--- src/rtl/uart_pattern_pkg.sv ---
// Shared types and the next-value rule for the UART pattern source and its receive checker.
package uart_pattern_pkg;

   typedef enum logic [2:0] {
      IDLE,
      START,
      WAIT_DONE,
      GAP,
      DONE
   } state_t;

   localparam int unsigned MODE_INC   = 0;
   localparam int unsigned MODE_CONST = 1;
   localparam int unsigned MODE_ROT   = 2;

   // Values are carried in 32 bits and masked to the real data width on return.
   function automatic logic [31:0] next_value(
      input logic [31:0] data,
      input int unsigned mode,
      input logic [31:0] first,
      input logic [31:0] last,
      input logic [31:0] wrap,
      input int unsigned width
   );
      logic [31:0] mask;
      logic [31:0] res;
      mask = (width >= 32) ? '1 : ((32'd1 << width) - 32'd1);
      res  = '0;
      case (mode)
         MODE_CONST: res = first;
         MODE_ROT:   res = (data << 1) | ((data & mask) >> (width - 1));
         default:    res = (data >= last) ? wrap : (data + 32'd1);
      endcase
      return res & mask;
   endfunction

endpackage

--- src/rtl/uart_pattern_checker.sv ---
// Receive-side checker: tracks the expected pattern and counts received bytes and mismatches.
module uart_pattern_checker
   import uart_pattern_pkg::*;
#(
   parameter int unsigned          DATA_W    = 8,
   parameter logic [DATA_W-1:0]    FIRST_VAL = DATA_W'(8'hC2),
   parameter logic [DATA_W-1:0]    LAST_VAL  = DATA_W'(8'hC4),
   parameter logic [DATA_W-1:0]    WRAP_VAL  = DATA_W'(8'h00),
   parameter int unsigned          MODE      = 0
) (
   input  logic              i_clk,
   input  logic              i_reset_n,
   input  logic              i_seed,
   input  logic              i_rx_valid,
   input  logic [DATA_W-1:0] i_rx_byte,
   output logic [15:0]       o_rx_cnt,
   output logic [15:0]       o_err_cnt
);

   logic [DATA_W-1:0] r_exp;
   logic [15:0]       r_rx_cnt;
   logic [15:0]       r_err_cnt;
   logic              w_match;
   logic [DATA_W-1:0] w_next_exp;
   logic [DATA_W-1:0] w_next_rx;

   assign w_match    = (i_rx_byte == r_exp);
   assign w_next_exp = DATA_W'(next_value(32'(r_exp), MODE, 32'(FIRST_VAL),
                                          32'(LAST_VAL), 32'(WRAP_VAL), DATA_W));
   assign w_next_rx  = DATA_W'(next_value(32'(i_rx_byte), MODE, 32'(FIRST_VAL),
                                          32'(LAST_VAL), 32'(WRAP_VAL), DATA_W));

   always_ff @(posedge i_clk or negedge i_reset_n) begin
      if (!i_reset_n) begin
         r_exp     <= FIRST_VAL;
         r_rx_cnt  <= '0;
         r_err_cnt <= '0;
      end else begin
         if (i_rx_valid) begin
            r_rx_cnt <= r_rx_cnt + 16'd1;
            if (!w_match && (r_err_cnt != '1)) begin
               r_err_cnt <= r_err_cnt + 16'd1;
            end
         end
         // A new burst restarts the sequence, overriding any late byte of the previous one.
         if (i_seed) begin
            r_exp <= FIRST_VAL;
         end else if (i_rx_valid) begin
            r_exp <= w_match ? w_next_exp : w_next_rx;
         end
      end
   end

   assign o_rx_cnt  = r_rx_cnt;
   assign o_err_cnt = r_err_cnt;

endmodule

--- src/rtl/uart_pattern_source.sv ---
// Programmable byte-pattern source for a uart_tx start/done handshake with burst and stall handling.
// Define UART_PATTERN_CHECK_EN to build in the receive-side pattern checker.
module uart_pattern_source
   import uart_pattern_pkg::*;
#(
   parameter int unsigned          DATA_W         = 8,
   parameter logic [DATA_W-1:0]    FIRST_VAL      = DATA_W'(8'hC2),
   parameter logic [DATA_W-1:0]    LAST_VAL       = DATA_W'(8'hC4),
   parameter logic [DATA_W-1:0]    WRAP_VAL       = DATA_W'(8'h00),
   parameter int unsigned          MODE           = 0,
   parameter int unsigned          GAP_CYCLES     = 31,
   parameter int unsigned          TIMEOUT_CYCLES = 4096
) (
   input  logic              i_clk,
   input  logic              i_reset_n,
   input  logic              i_enable,
   input  logic [15:0]       i_burst_len,
   output logic              o_start,
   output logic [DATA_W-1:0] o_data,
   input  logic              i_done,
   output logic              o_tdo,
   output logic [15:0]       o_byte_cnt,
   output logic              o_burst_done,
   output logic              o_timeout,
   input  logic              i_rx_valid,
   input  logic [DATA_W-1:0] i_rx_byte,
   output logic [15:0]       o_rx_cnt,
   output logic [15:0]       o_err_cnt
);

   localparam int unsigned GAP_W = (GAP_CYCLES < 2) ? 1 : $clog2(GAP_CYCLES + 1);
   localparam int unsigned TO_W  = (TIMEOUT_CYCLES < 2) ? 1 : $clog2(TIMEOUT_CYCLES);

   state_t            r_state;
   state_t            w_state_nxt;
   logic [DATA_W-1:0] r_data;
   logic [15:0]       r_byte_cnt;
   logic              r_tdo;
   logic              r_timeout;
   logic [GAP_W-1:0]  r_gap_cnt;
   logic [TO_W-1:0]   r_to_cnt;

   logic              w_load;
   logic              w_adv;
   logic              w_to_set;
   logic              w_start;
   logic              w_burst_done;
   logic              w_gap_hit;
   logic              w_to_hit;
   logic [15:0]       w_cnt_inc;
   logic [DATA_W-1:0] w_data_nxt;

   assign w_gap_hit  = (r_gap_cnt == GAP_W'(GAP_CYCLES));
   assign w_to_hit   = (r_to_cnt == TO_W'(TIMEOUT_CYCLES - 1));
   assign w_cnt_inc  = r_byte_cnt + 16'd1;
   assign w_data_nxt = DATA_W'(next_value(32'(r_data), MODE, 32'(FIRST_VAL),
                                          32'(LAST_VAL), 32'(WRAP_VAL), DATA_W));

   always_ff @(posedge i_clk or negedge i_reset_n) begin
      if (!i_reset_n) begin
         r_state <= IDLE;
      end else begin
         r_state <= w_state_nxt;
      end
   end

   always_comb begin
      w_state_nxt  = r_state;
      w_load       = 1'b0;
      w_adv        = 1'b0;
      w_to_set     = 1'b0;
      w_start      = 1'b0;
      w_burst_done = 1'b0;
      case (r_state)
         IDLE: begin
            if (i_enable) begin
               w_load      = 1'b1;
               w_state_nxt = START;
            end
         end
         START: begin
            w_start     = 1'b1;
            w_state_nxt = WAIT_DONE;
         end
         WAIT_DONE: begin
            if (i_done) begin
               w_adv = 1'b1;
               if ((i_burst_len != '0) && (w_cnt_inc == i_burst_len)) begin
                  w_state_nxt = DONE;
               end else begin
                  w_state_nxt = GAP;
               end
            end else if (w_to_hit) begin
               w_to_set    = 1'b1;
               w_state_nxt = IDLE;
            end
         end
         GAP: begin
            if (w_gap_hit) begin
               w_state_nxt = i_enable ? START : IDLE;
            end
         end
         DONE: begin
            w_burst_done = 1'b1;
            if (!i_enable) begin
               w_state_nxt = IDLE;
            end
         end
         default: w_state_nxt = IDLE;
      endcase
   end

   // Gap counter spans GAP_CYCLES+1 cycles in GAP; timeout counter spans TIMEOUT_CYCLES in WAIT_DONE.
   always_ff @(posedge i_clk or negedge i_reset_n) begin
      if (!i_reset_n) begin
         r_data     <= FIRST_VAL;
         r_byte_cnt <= '0;
         r_tdo      <= 1'b1;
         r_timeout  <= 1'b0;
         r_gap_cnt  <= '0;
         r_to_cnt   <= '0;
      end else begin
         if (w_load) begin
            r_data     <= FIRST_VAL;
            r_byte_cnt <= '0;
            r_timeout  <= 1'b0;
         end else if (w_adv) begin
            r_data     <= w_data_nxt;
            r_byte_cnt <= w_cnt_inc;
            r_tdo      <= ~r_tdo;
         end
         if (w_to_set) begin
            r_timeout <= 1'b1;
         end
         if ((r_state == GAP) && !w_gap_hit) begin
            r_gap_cnt <= r_gap_cnt + GAP_W'(1);
         end else begin
            r_gap_cnt <= '0;
         end
         if ((r_state == WAIT_DONE) && !i_done && !w_to_hit) begin
            r_to_cnt <= r_to_cnt + TO_W'(1);
         end else begin
            r_to_cnt <= '0;
         end
      end
   end

   assign o_start      = w_start;
   assign o_data       = r_data;
   assign o_tdo        = r_tdo;
   assign o_byte_cnt   = r_byte_cnt;
   assign o_burst_done = w_burst_done;
   assign o_timeout    = r_timeout;

`ifdef UART_PATTERN_CHECK_EN
   uart_pattern_checker #(
      .DATA_W   (DATA_W),
      .FIRST_VAL(FIRST_VAL),
      .LAST_VAL (LAST_VAL),
      .WRAP_VAL (WRAP_VAL),
      .MODE     (MODE)
   ) u_checker (
      .i_clk     (i_clk),
      .i_reset_n (i_reset_n),
      .i_seed    (w_load),
      .i_rx_valid(i_rx_valid),
      .i_rx_byte (i_rx_byte),
      .o_rx_cnt  (o_rx_cnt),
      .o_err_cnt (o_err_cnt)
   );
`else
   logic w_unused;
   assign w_unused  = &{1'b0, i_rx_valid, i_rx_byte};
   assign o_rx_cnt  = '0;
   assign o_err_cnt = '0;
`endif

endmodule
--- config.mk ---
export PLATFORM = ihp-sg13g2
export DESIGN_NAME = uart_pattern_source
export DESIGN_NICKNAME = d
export VERILOG_FILES = /design/src/rtl/uart_pattern_pkg.sv /design/src/rtl/uart_pattern_checker.sv /design/src/rtl/uart_pattern_source.sv
export SDC_FILE = /design/constraint.sdc
export NUM_CORES = 1
export LEC_CHECK = 0
export ABC_CLOCK_PERIOD_IN_PS = 2100
export BUFFER_PORTS_ARGS = -buffer_cell sg13g2_buf_2
export CORE_UTILIZATION = 54
export DETAILED_ROUTE_END_ITERATION = 8
export PLACE_DENSITY = 0.86
export SYNTH_ARGS = -nofsm -noshare
export SYNTH_HDL_FRONTEND = slang
export SYNTH_SLANG_ARGS = --single-unit
--- constraint.sdc ---
create_clock -name i_clk -period 2.1 [get_ports i_clk]
set_clock_uncertainty 0.05 [all_clocks]
set_input_delay 0.105 -clock i_clk [delete_from_list [all_inputs] [get_ports i_clk]]
set_output_delay 0.105 -clock i_clk [all_outputs]
set_load 0.005 [all_outputs]
# --- Word level (Yosys, flattened, before mapping) ---
# Index checks and enable logic that the tools add are counted.
word_totals:
  register_bits: 46
  in_bits: 29
  out_inout_bits: 60
  wordCells: 64
classes:
  add_sub_neg: 4
  n_lt_le_gt_ge: 1
  eq_ne: 11
  n_mux: 26
  bitwise: 2
  n_reduce_logical: 13
op_table:
  columns: ["operator", "count"]
  rows:
  - ["two-way mux 16 bit", 2]
  - ["two-way mux 8 bit", 3]
  - ["two-way mux 3 bit", 6]
  - ["adder 16 x 1 -> 16 bit, second input constant", 1]
  - ["== test 16 bit", 1]
  - ["nonzero test 16 bit", 1]
  - ["one-hot mux 3 bit (5 select lines)", 1]
  - ["adder 12 x 1 -> 12 bit, second input constant", 1]
  - ["== test 12 bit, second input constant", 1]
  - ["two-way mux 1 bit", 12]
  - ["two-way mux 12 bit", 1]
  - ["adder 8 x 1 -> 8 bit, second input constant", 1]
  - [">= comparator 8 bit, second input constant", 1]
  - ["== test 3 x 2 -> 1 bit, second input constant", 2]
  - ["!= test 2 bit, second input constant", 3]
  - ["adder 5 x 1 -> 5 bit, second input constant", 1]
  - ["== test 5 bit, second input constant", 1]
  - ["two-way mux 5 bit", 1]
  - ["logical AND 1 bit", 4]
  - ["AND reduction 4 bit", 1]
  - ["nonzero test 2 bit", 2]
  - ["== test 3 x 1 -> 1 bit, second input constant", 1]
  - ["== test 3 bit, second input constant", 1]
  - ["logical NOT 1 bit", 3]
  - ["other kinds (4)", 5]

# --- Depth between registers and ports, before layout ---
# Gate-level depths: netlist (run 1).
depth:
  ltp_word: 6
  ltp_mapped: 8
  depth_no_buf: 6

# --- Worst setup path before layout (run 1) ---
# No wires, ideal clock.
synth_timing:
  path_kind: "register -> register"
  start: "reg r_byte_cnt[6], in the netlist o_byte_cnt[6]"
  end: "reg r_state[2]"
  setup_time_ps: 118
  arrival_time_ps: 1414
  required_ps: 1932
  slack_ps: 517
  stages_incl_launch_ff: 8
  path_buffers: 1
  period_less_slack_ps: 1583
  cell_sequence: "dfrbpq_1 > buf_8 > nand4_1 > nor4_2 > and2_1 > xnor2_1 > nor4_1 > a21o_1"
synth_via:
  elab_chain_len: 6
synth_rtl:
  columns: ["item", "line", "text"]
  rows:
  - ["from (decl)", "uart_pattern_source.sv:37", "logic [15:0] r_byte_cnt;"]
  - ["from (signal assigned)", "uart_pattern_source.sv:129", "r_byte_cnt <= w_cnt_inc;"]
  - ["adder 16 x 1 -> 16 bit", "uart_pattern_source.sv:55", "assign w_cnt_inc = r_byte_cnt + 16'd1;"]
  - ["== test 16 bit", "uart_pattern_source.sv:88", "if ((i_burst_len != '0) && (w_cnt_inc == i_burst_len)) begin"]
  - ["logical AND 1 bit", "uart_pattern_source.sv:88", null]
  - ["two-way mux 3 bit", "uart_pattern_source.sv:88", null]
  - ["two-way mux 3 bit", "uart_pattern_source.sv:86", "if (i_done) begin"]
  - ["one-hot mux 3 bit (5 select lines)", "uart_pattern_source.sv:74", "case (r_state)"]
  - ["to (signal assigned)", "uart_pattern_source.sv:63", "r_state <= w_state_nxt;"]
  - ["to (decl)", "uart_pattern_source.sv:34", "state_t r_state;"]
# No other way between the ends.
# A chain may end at the register's enable or synchronous reset.

# --- Worst setup path in the final report (run 1) ---
layout_timing:
  start: "reg r_byte_cnt[3], in the netlist o_byte_cnt[3]"
  end: "reg r_state[2]"
# Same word-level chain as after synthesis.

==> impl_metrics.ini, run 1 <==
[run_status]
status = complete, no violations

[global_route]
grt_pass1_wl_mm = 16.32
gr-usage-all-layers_pct = 7.896
antenna_found_initial = 0
grt_pass1_vias = 2603
gr-total-overflow = 0
grt_max_degree = 9

[yosys]
synth-xor-area-share_pct = 8.073
synth_area_leaders = dfrbpq_1 42%, buf_1 5.9%, nor2_1 5.8%
avgSynthCellArea_um2 = 14.38
ys_seq_area_share_pct = 41.78
synth_area_um2 = 5394
yosysUniqueCellTypes = 31
synth-seq-cells = 46
yosysTopAreaCell = dfrbpq_1
ys_warn_count = 1
synth-compound-area-share_pct = 11.70
synthMuxAreaShare_pct = 1.009
synth_top_area_share_pct = 41.78
syn_inst = 375
synth_simple_gate_area_share_pct = 28.26
synth_comb_area_leader = simple AND/OR/NAND/NOR gates

[worst_setup_path]
endpoint_kind = flip-flop
path_cells = nand4_1 -> buf_1 -> nor3_1 -> xnor2_1 -> a21o_1 -> nor4_1 -> a21o_1
cpMostUsedCell = a21o_1
crit_arrival_ns = 1.89
reg2reg_from = o_byte_cnt[3]
cp_max_fo = 7
cpPeakStageDelay_ns = 0.31
crit_path_start_kind = flip-flop
worstPathRequired_ns = 2.17
startpoint = o_byte_cnt[3]
crit_slowest_cell = nor4_1
critPathKind = flip-flop to flip-flop

[job]
maxCapViolCount = 0

[timing]
finalMaxSlewViolations = 0
holdWs_ns = 0.02901
rsz0062_at_grt = no
max_slew_margin_pct = 85.48
drv_fanout = 0
finalHoldViolCount = 0
fmax_ghz = 0.5488
period_needed_ns = 1.822
layout_worst_path_cycle_share_pct = 86.77
setup_viol = 0
tightest_slew_ns = 0.3642
tns_ns = 0

[route]
drt_pass1_iterations = 5
ant_nets = 0
wl_per_cell_um = 23.73
viasPerCell = 6.016
vias = 2659
first_iter_violations = 207
route.detailed.drc = 0
wl_mm = 10.49

[cts]
cts_hold_buf = 0
htreeDepth = 3
cts_tree = done
clk_latency_ns = 0.23
ctsResizeCount = 0
clk_pin_slew_ns = 0.05
cts_setup_buffers = 0
cts_root_buf = buf_4
cts.path.max_buffers = 2
numCtsBuffers = 9
numClockSinks = 46

[power_and_ir_drop]
p_leak_nw = 260.4
power_mw = 2.355
vdd_drop_max_mv = 4.110
p_per_area_nw_per_um2 = 393.9

[die]
die_w_um = 134.9
io_pins = 89
die_area_um2 = 18210
core_area_um2 = 9765
start_util_pct = 55.24
nWellTaps = 0
rows = 26
die_h_um = 134.9

[cells_and_area]
regArea_um2 = 2253
fin_util_pct = 61.22
multi_input_area_um2 = 2645
layout_commonest_cell = buf_2
final_cell_mix = 47 x buf_2, 46 x dfrbpq_1, 43 x nor2_1, 34 x o21ai_1, 32 x tielo
drive_gt1_share_pct = 13.80
area_growth_pct = 10.83
nNetsFinal = 471
fillers = 524
num_antenna_cells = 0

[placement]
place_hpwl_mm = 8.372
gp_congestion = 0.5445
io_buffers = 47

[worst_hold_path]
hp-class = input pin to async pin
[state kept, by name, summed over array words and instances, names as in the netlist]
signal and flops:
o_byte_cnt 16, o_data 8, r_gap_cnt 5, r_state 3
o_tdo 1, o_timeout 1, r_to_cnt 12
[power by group]
group	total, mW	internal [mW]	switching [mW]
Combinational	0.567	0.231	0.336
Sequential	1.44	1.35	0.0842
Clock	0.349	0.160	0.189
Total	2.35	1.75	0.609
[final cells by class]
class                   count  share of cell area, %
multi-input cells         263                  44.25
flip-flops and latches     46                  37.69
repair buffers             72                  10.17
tie cells                  32                  3.885
clock buffers               9                  2.185
inverters                  18                  1.639
clock inverters             2                 0.1821
[synthesized netlist by cell type]
master and count:
a21o_1 6, a21oi_1 16, a221oi_1 1, a22oi_1 8, and2_1 9, and3_1 3, and4_1 6, buf_1 44
buf_8 3, dfrbpq_1 46, inv_1 18, mux2_1 3, nand2_1 25, nand2b_1 4, nand3_1 20, nand3b_1 3
nand4_1 7, nor2_1 43, nor2_2 1, nor2b_1 11, nor3_1 9, nor4_1 15, nor4_2 3, o21ai_1 34
or2_1 2, or2_2 1, or3_1 1, or4_1 2, tielo 1, xnor2_1 17, xor2_1 13
[logic make-up after synthesis]
family	count (synthesis)
AOI/OAI and AO/OA	65
xor gates and xnor gates	30
buffers and inverters	65
DFF	46
muxes	3
other	1
and+or+nand+nor	165
[worst max-delay path: cells and delay by family (launching register included)]
kind            cells  cell delay, ns
buf+inv             1            0.17
compound gates      2            0.31
xor+xnor            1            0.13
flops               1            0.26
simple gates        3            0.80
[stage by stage]
stage / cells / worst slack, ns / cell area [um2]
after floorplan: 406 / 0.5175 / 5619
after global placement: 431 / 0.3605 / 5837
final: 442 / 0.2779 / 5978
after global routing: 442 / 0.1286 / 5978
after CTS: 442 / 0.2827 / 5978
after detailed placement: 431 / 0.3079 / 5837
[worst paths after layout]
path                                       to  slack [ns]  cells past startpoint
worst min register to register          o_tdo        0.24                      1
worst min-delay path            o_byte_cnt[8]        0.03                      1
max in group asynchronous        r_to_cnt[10]        1.43                      3
worst max register to register     r_state[2]        0.28                      7
min in group i_clk                 r_state[2]        0.10                      3
worst max-delay path               r_state[2]        0.28                      7
[metal layers]
layer / GRT usage [%] / vias up / part of all wire, % / wire, um
Metal5: 0 / - / 0 / 0
Metal4: 0 / 0 / 4.1 / 425
Metal3: 11.28 / 84 / 40 / 4235
Metal2: 21.55 / 1182 / 56 / 5828
Metal1: - / 1393 / - / -
Note: power is estimated with default switching activity, not from simulation.
==> run 2: changes to the inputs <==
- ABC_AREA: unset -> 1
- CORE_UTILIZATION: 54 -> 53
==> impl_metrics.ini, run 2 <==
[yosys]
avgSynthCellArea_um2 = 13.33
synth-seq-cells = 46
ys_seq_area_share_pct = 46.33
synth_area_leaders = dfrbpq_1 46%, nand2_1 8.4%, nor2_1 6.1%
synth_area_um2 = 4864
synth-main-ff-cell = dfrbpq_1
synth.most_common_cell = nand2_1
synth_top_area_share_pct = 46.33
ys_top_cells_by_count = 56 x nand2_1, 52 x inv_1, 46 x dfrbpq_1
ys_warn_count = 1
yosysTopAreaCell = dfrbpq_1
syn_inst = 365
yosysUniqueCellTypes = 25

[cts]
cts_tree = done
clk_pin_slew_ns = 0.05
cts.path.max_buffers = 2
clk_latency_ns = 0.23
cts_root_buf = buf_4
numClockSinks = 46
numCtsBuffers = 9
htreeDepth = 3
cts_hold_buf = 0

[placement]
placedCellCount = 420
placed_cell_area_um2 = 5349
place_hpwl_mm = 7.762
gp_congestion = 0.5203
io_buffers = 47

[cells_and_area]
nNetsFinal = 474
num_antenna_cells = 0
largest_reg_flops = 16
layout_commonest_cell = nand2_1
fin_util_pct = 64.93
final_cell_mix = 54 x nand2_1, 50 x inv_1, 48 x buf_2, 43 x dfrbpq_1, 39 x nor2_1
fin_cells = 445
final_area_um2 = 5626
drive_gt1_share_pct = 18.65
area_growth_pct = 15.67

[die]
nWellTaps = 0
core_area_um2 = 8666
start_util_pct = 56.13
die_h_um = 130.8
die_area_um2 = 17110
io_pins = 89
rows = 24
die_w_um = 130.8

[timing]
max_slew_margin_pct = 84.94
finalHoldViolCount = 0
layout_worst_path_cycle_share_pct = 92.56
drv_fanout = 0
fmax_ghz = 0.5145
setup_viol = 0
tightest_slew_ns = 0.3777
period_needed_ns = 1.944
finalMaxSlewViolations = 0

[global_route]
antenna_found_initial = 0
grt_pass1_wl_mm = 15.09
gr-total-overflow = 0
gr-usage-all-layers_pct = 7.707
grt_max_degree = 9
grt_pass1_vias = 2452

[route]
ant_nets = 0
route.detailed.drc = 0
vias = 2431
first_iter_violations = 121
drt_pass1_iterations = 4
wl_mm = 9.807
wl_per_cell_um = 22.04
viasPerCell = 5.463

[worst_hold_path]
hp-class = input pin to async pin

[worst_setup_path]
crit_slowest_cell = nand4_1
endpoint_kind = flip-flop
worstPathRequired_ns = 2.16
crit_arrival_ns = 2.00
ff2ff_path_depth = 14
cpMostUsedCell = nand2_1
critPathKind = flip-flop to flip-flop
path_cells = nand2_2 -> nor3_2 -> nand4_1 -> nor3_2 -> nand3_1 -> nor3_2 -> buf_1 -> nand2_1 -> nand2_1 -> nand3_1 -> nand2_1 -> and2_1 -> nand4_1 -> nand2_1
crit_path_start_kind = flip-flop
cpPeakStageDelay_ns = 0.22
cp_max_fo = 5

[power_and_ir_drop]
p_per_area_nw_per_um2 = 447.8
p_leak_nw = 209.6
vdd_drop_max_mv = 4.183
power_mw = 2.519

[job]
maxCapViolCount = 0

[run_status]
status = complete, no violations
run 2: changes by cell type in the layout (fill, tap and decap cells not counted), sizes merged, moves of 5 or more:
cell and delta:
nor3 +13, and4 -6, a21o -6, inv +38, xor2 -9, a22oi -8
nor4 -13, xnor2 -7, nand2 +35, nor2b -8, o21ai -5
run 2: path summary, 6_finish.rpt:
check                         startpoint              to  slack [ns]
max                        o_byte_cnt[1]      r_state[2]        0.16
min                            i_reset_n       o_data[7]        0.05
max reg2reg                o_byte_cnt[1]      r_state[2]        0.16
min reg2reg                 r_gap_cnt[0]    r_gap_cnt[0]        0.22
max in group asynchronous      i_reset_n  o_byte_cnt[11]        1.37
min in group i_clk              i_enable      r_state[2]        0.05
run 2: what timing repair did:
item / 4_1_cts / 5_1_grt
resized for setup: 0 / 13
hold endpoints to repair: 0 / 0
setup buffers: 0 / 14
endpoints found under the setup margin: 0 / 8
run 2: final cells by class:
class	count	area [um2]
flip-flops and latches	46	2259
tie cells	32	232.2
clock buffers	9	130.6
multi-input cells	226	2050
repair buffers	74	624.2
fillers	473	3039
clock inverters	2	10.89
inverters	56	319.3
run 2: cells by family (layout without fill, tap and decap cells):
group / Yosys count / in the layout / share of synthesized area, %
xor gates and xnor gates: 14 / 14 / 4.178
and+or+nand+nor: 167 / 167 / 28.83
AOI/OAI and AO/OA: 45 / 45 / 8.728
other: 1 / 32 / 0.1492
buffers and inverters: 92 / 141 / 11.79
DFF: 46 / 46 / 46.33
run 2: layer usage:
layer / wire length, um / global-route usage (%) / vias up
Metal5: 0 / 0 / -
Metal4: 330 / 0.1642 / 0
Metal3: 3998 / 11.66 / 64
Metal2: 5478 / 20.12 / 1065
Metal1: - / - / 1302
run 2: worst max-delay path, delay by kind of cell (launching register included):
kind / cells / cell delay, ns
flops: 1 / 0.21
buf+inv: 1 / 0.11
simple gates: 13 / 1.45
run 2: report_power, final:
| group | switching [mW] | internal [mW] | total [mW] |
|---|---|---|---|
| clock network | 0.193 | 0.161 | 0.354 |
| logic | 0.415 | 0.261 | 0.676 |
| registers | 0.0743 | 1.42 | 1.49 |
run 2: metrics by stage:
| stage | TNS (ns) | hold WS (ns) | worst slack (ns) |
|---|---|---|---|
| final | 0 | 0.04901 | 0.1563 |
| after global routing | -0.1580 | 0.03789 | -0.05804 |
| after CTS | 0 | 0.03890 | 0.08358 |
| after detailed placement | 0 | 0.2129 | 0.1232 |
| after global placement | 0 | 0.2063 | 0.1796 |
| after floorplan | 0 | 0.1520 | 0.3703 |
==> run 3: changes to the inputs <==
- PLACE_DENSITY: 0.86 -> 0.89
- SYNTH_HIERARCHICAL: unset -> 1
==> impl_metrics.ini, run 3 <==
[cts]
clk_latency_ns = 0.22
numClockSinks = 46
cts_root_buf = buf_4
htreeDepth = 3
numCtsBuffers = 9
clk_pin_slew_ns = 0.05
cts.path.max_buffers = 2
cts_tree = done

[yosys]
ys_top_cells_by_count = 56 x nand2_1, 52 x inv_1, 46 x dfrbpq_1
ys_warn_count = 3
yosysUniqueCellTypes = 25
synth_area_um2 = 4864
synth.most_common_cell = nand2_1
syn_inst = 365
synth-main-ff-cell = dfrbpq_1
synth_area_leaders = dfrbpq_1 46%, nand2_1 8.4%, nor2_1 6.1%
ys_seq_area_share_pct = 46.33
yosysTopAreaCell = dfrbpq_1
synth-seq-cells = 46
synth_top_area_share_pct = 46.33
avgSynthCellArea_um2 = 13.33

[power_and_ir_drop]
p_comb_share_pct = 26.5
seq_power_share_pct = 59.5
intPower_mw = 1.829
switchingPower_uw = 686.1
clockPowerShare_pct = 14.0
p_sw_share_pct = 27.28
p_per_area_nw_per_um2 = 450.9
p_leak_nw = 215.1
vdd_drop_max_mv = 3.311

[placement]
place_hpwl_mm = 8.063
placed_cell_area_um2 = 5351
gp_congestion = 0.5280
io_buffers = 47

[route]
route.detailed.drc = 0
vias = 2420
wl_metal4_um = 366
highest_layer = Metal4
ant_nets = 0
first_iter_violations = 102
wl_metal3_mm = 4.043
viasPerCell = 5.525
drt-metal2-wl_mm = 5.492
drt_pass1_iterations = 4
wl_per_cell_um = 22.61
wl_mm = 9.902

[worst_setup_path]
crit_arrival_ns = 2.01
worstPathRequired_ns = 2.15
endpoint_kind = flip-flop
critPathKind = flip-flop to flip-flop
crit_path_start_kind = flip-flop
cp_max_fo = 3

[timing]
finalMaxSlewViolations = 0
period_needed_ns = 1.955
drv_fanout = 0
holdWs_ns = 0.03039
fmax_ghz = 0.5116
layout_worst_path_cycle_share_pct = 93.08
setup_viol = 0
tns_ns = 0
finalHoldViolCount = 0
tightest_slew_ns = 0.3046
max_slew_margin_pct = 87.85

[global_route]
grt_max_degree = 9
grt_pass1_wl_mm = 15.87
gr-usage-all-layers_pct = 7.983
grt_pass1_vias = 2530
antenna_found_initial = 0
gr-total-overflow = 0

[die]
nWellTaps = 0
die_h_um = 130.8
rows = 24
io_pins = 89
die_w_um = 130.8
die_area_um2 = 17110
core_area_um2 = 8666
start_util_pct = 56.13

[job]
maxCapViolCount = 0

[cells_and_area]
fin_util_pct = 64.36
final_cell_mix = 53 x nand2_1, 52 x inv_1, 50 x buf_2, 43 x dfrbpq_1, 38 x nor2_1
fillers = 458
regArea_um2 = 2259
nNetsFinal = 467
num_antenna_cells = 0
multi_input_area_um2 = 2052
largest_reg_flops = 16
drive_gt1_share_pct = 19.18
layout_commonest_cell = nand2_1
final_area_um2 = 5577
area_growth_pct = 14.66

[run_status]
status = complete, no violations

[worst_hold_path]
hp-class = input pin to async pin
run 3: critical path: stages (launching register included):
cell      delay [ns]
dfrbpq_2        0.20
nand2_1         0.05
inv_1           0.07
nand2_2         0.06
inv_2           0.04
nand2_1         0.05
inv_1           0.05
nand2_1         0.07
inv_2           0.04
nand2_1         0.04
inv_1           0.06
nand2_1         0.05
inv_1           0.06
nand2_1         0.06
inv_1           0.06
nand2_1         0.05
inv_1           0.06
nand2_1         0.06
inv_2           0.05
nand2_2         0.06
inv_2           0.05
a21oi_1         0.08
inv_2           0.04
nand3b_1        0.17
and2_1          0.14
a21oi_2         0.05
run 3: logic make-up after synthesis:
family          count (synthesis)  synth area share (%)
buf+inv                        92                 11.79
other cells                     1                0.1492
simple gates                  167                 28.83
compound gates                 45                 8.728
xor+xnor                       14                 4.178
flops                          46                 46.33
run 3: timing repair:
action / CTS / global route
hold buffers: 0 / 0
setup buffers: 0 / 7
gates resized for setup: 0 / 12
setup endpoints to repair: 0 / 8
run 3: power by group through the flow:
stage	sequential (mW)	clock, mW	combinational (mW)
floorplan	1.49	0	0.412
detailed placement	1.51	0	0.642
global route	1.51	0.395	0.750
finish	1.50	0.352	0.667
global placement	1.50	0	0.613
CTS	1.49	0.361	0.647
run 3: per-layer routing:
metal,global-route usage [%],vias up
Metal5,0,-
Metal4,0.2190,0
Metal3,11.97,62
Metal2,20.94,1064
Metal1,-,1294
run 3: final timing paths:
path / startpoint / endpoint / slack [ns] / cells after the start
setup / recovery: r_to_cnt[0] / r_state[0] / 0.15 / 25
setup reg to reg: r_to_cnt[0] / r_state[0] / 0.15 / 25
max in group asynchronous: i_reset_n / r_to_cnt[2] / 1.29 / 4
hold / removal: i_reset_n / o_data[3] / 0.03 / 1
min in group i_clk: i_enable / r_state[2] / 0.04 / 3
hold reg to reg: r_to_cnt[0] / r_to_cnt[0] / 0.21 / 1
run 3: layout make-up:
class / count / area share (%)
Multi-Input combinational cell: 226 / 36.79
Sequential cell: 46 / 40.50
Clock inverter: 2 / 0.1952
Inverter: 56 / 5.660
Tie cell: 32 / 4.164
Timing Repair Buffer: 67 / 10.34
Clock buffer: 9 / 2.342
run 3: stage by stage:
stage	worst slack [ns]	cells	power [mW]
2_1_floorplan	0.3703	396	1.905
3_3_place_gp	0.2368	420	2.112
3_5_place_dp	0.04411	420	2.153
4_1_cts	0.02948	431	2.501
5_1_grt	-0.02859	438	2.656
6_report	0.1453	438	2.515
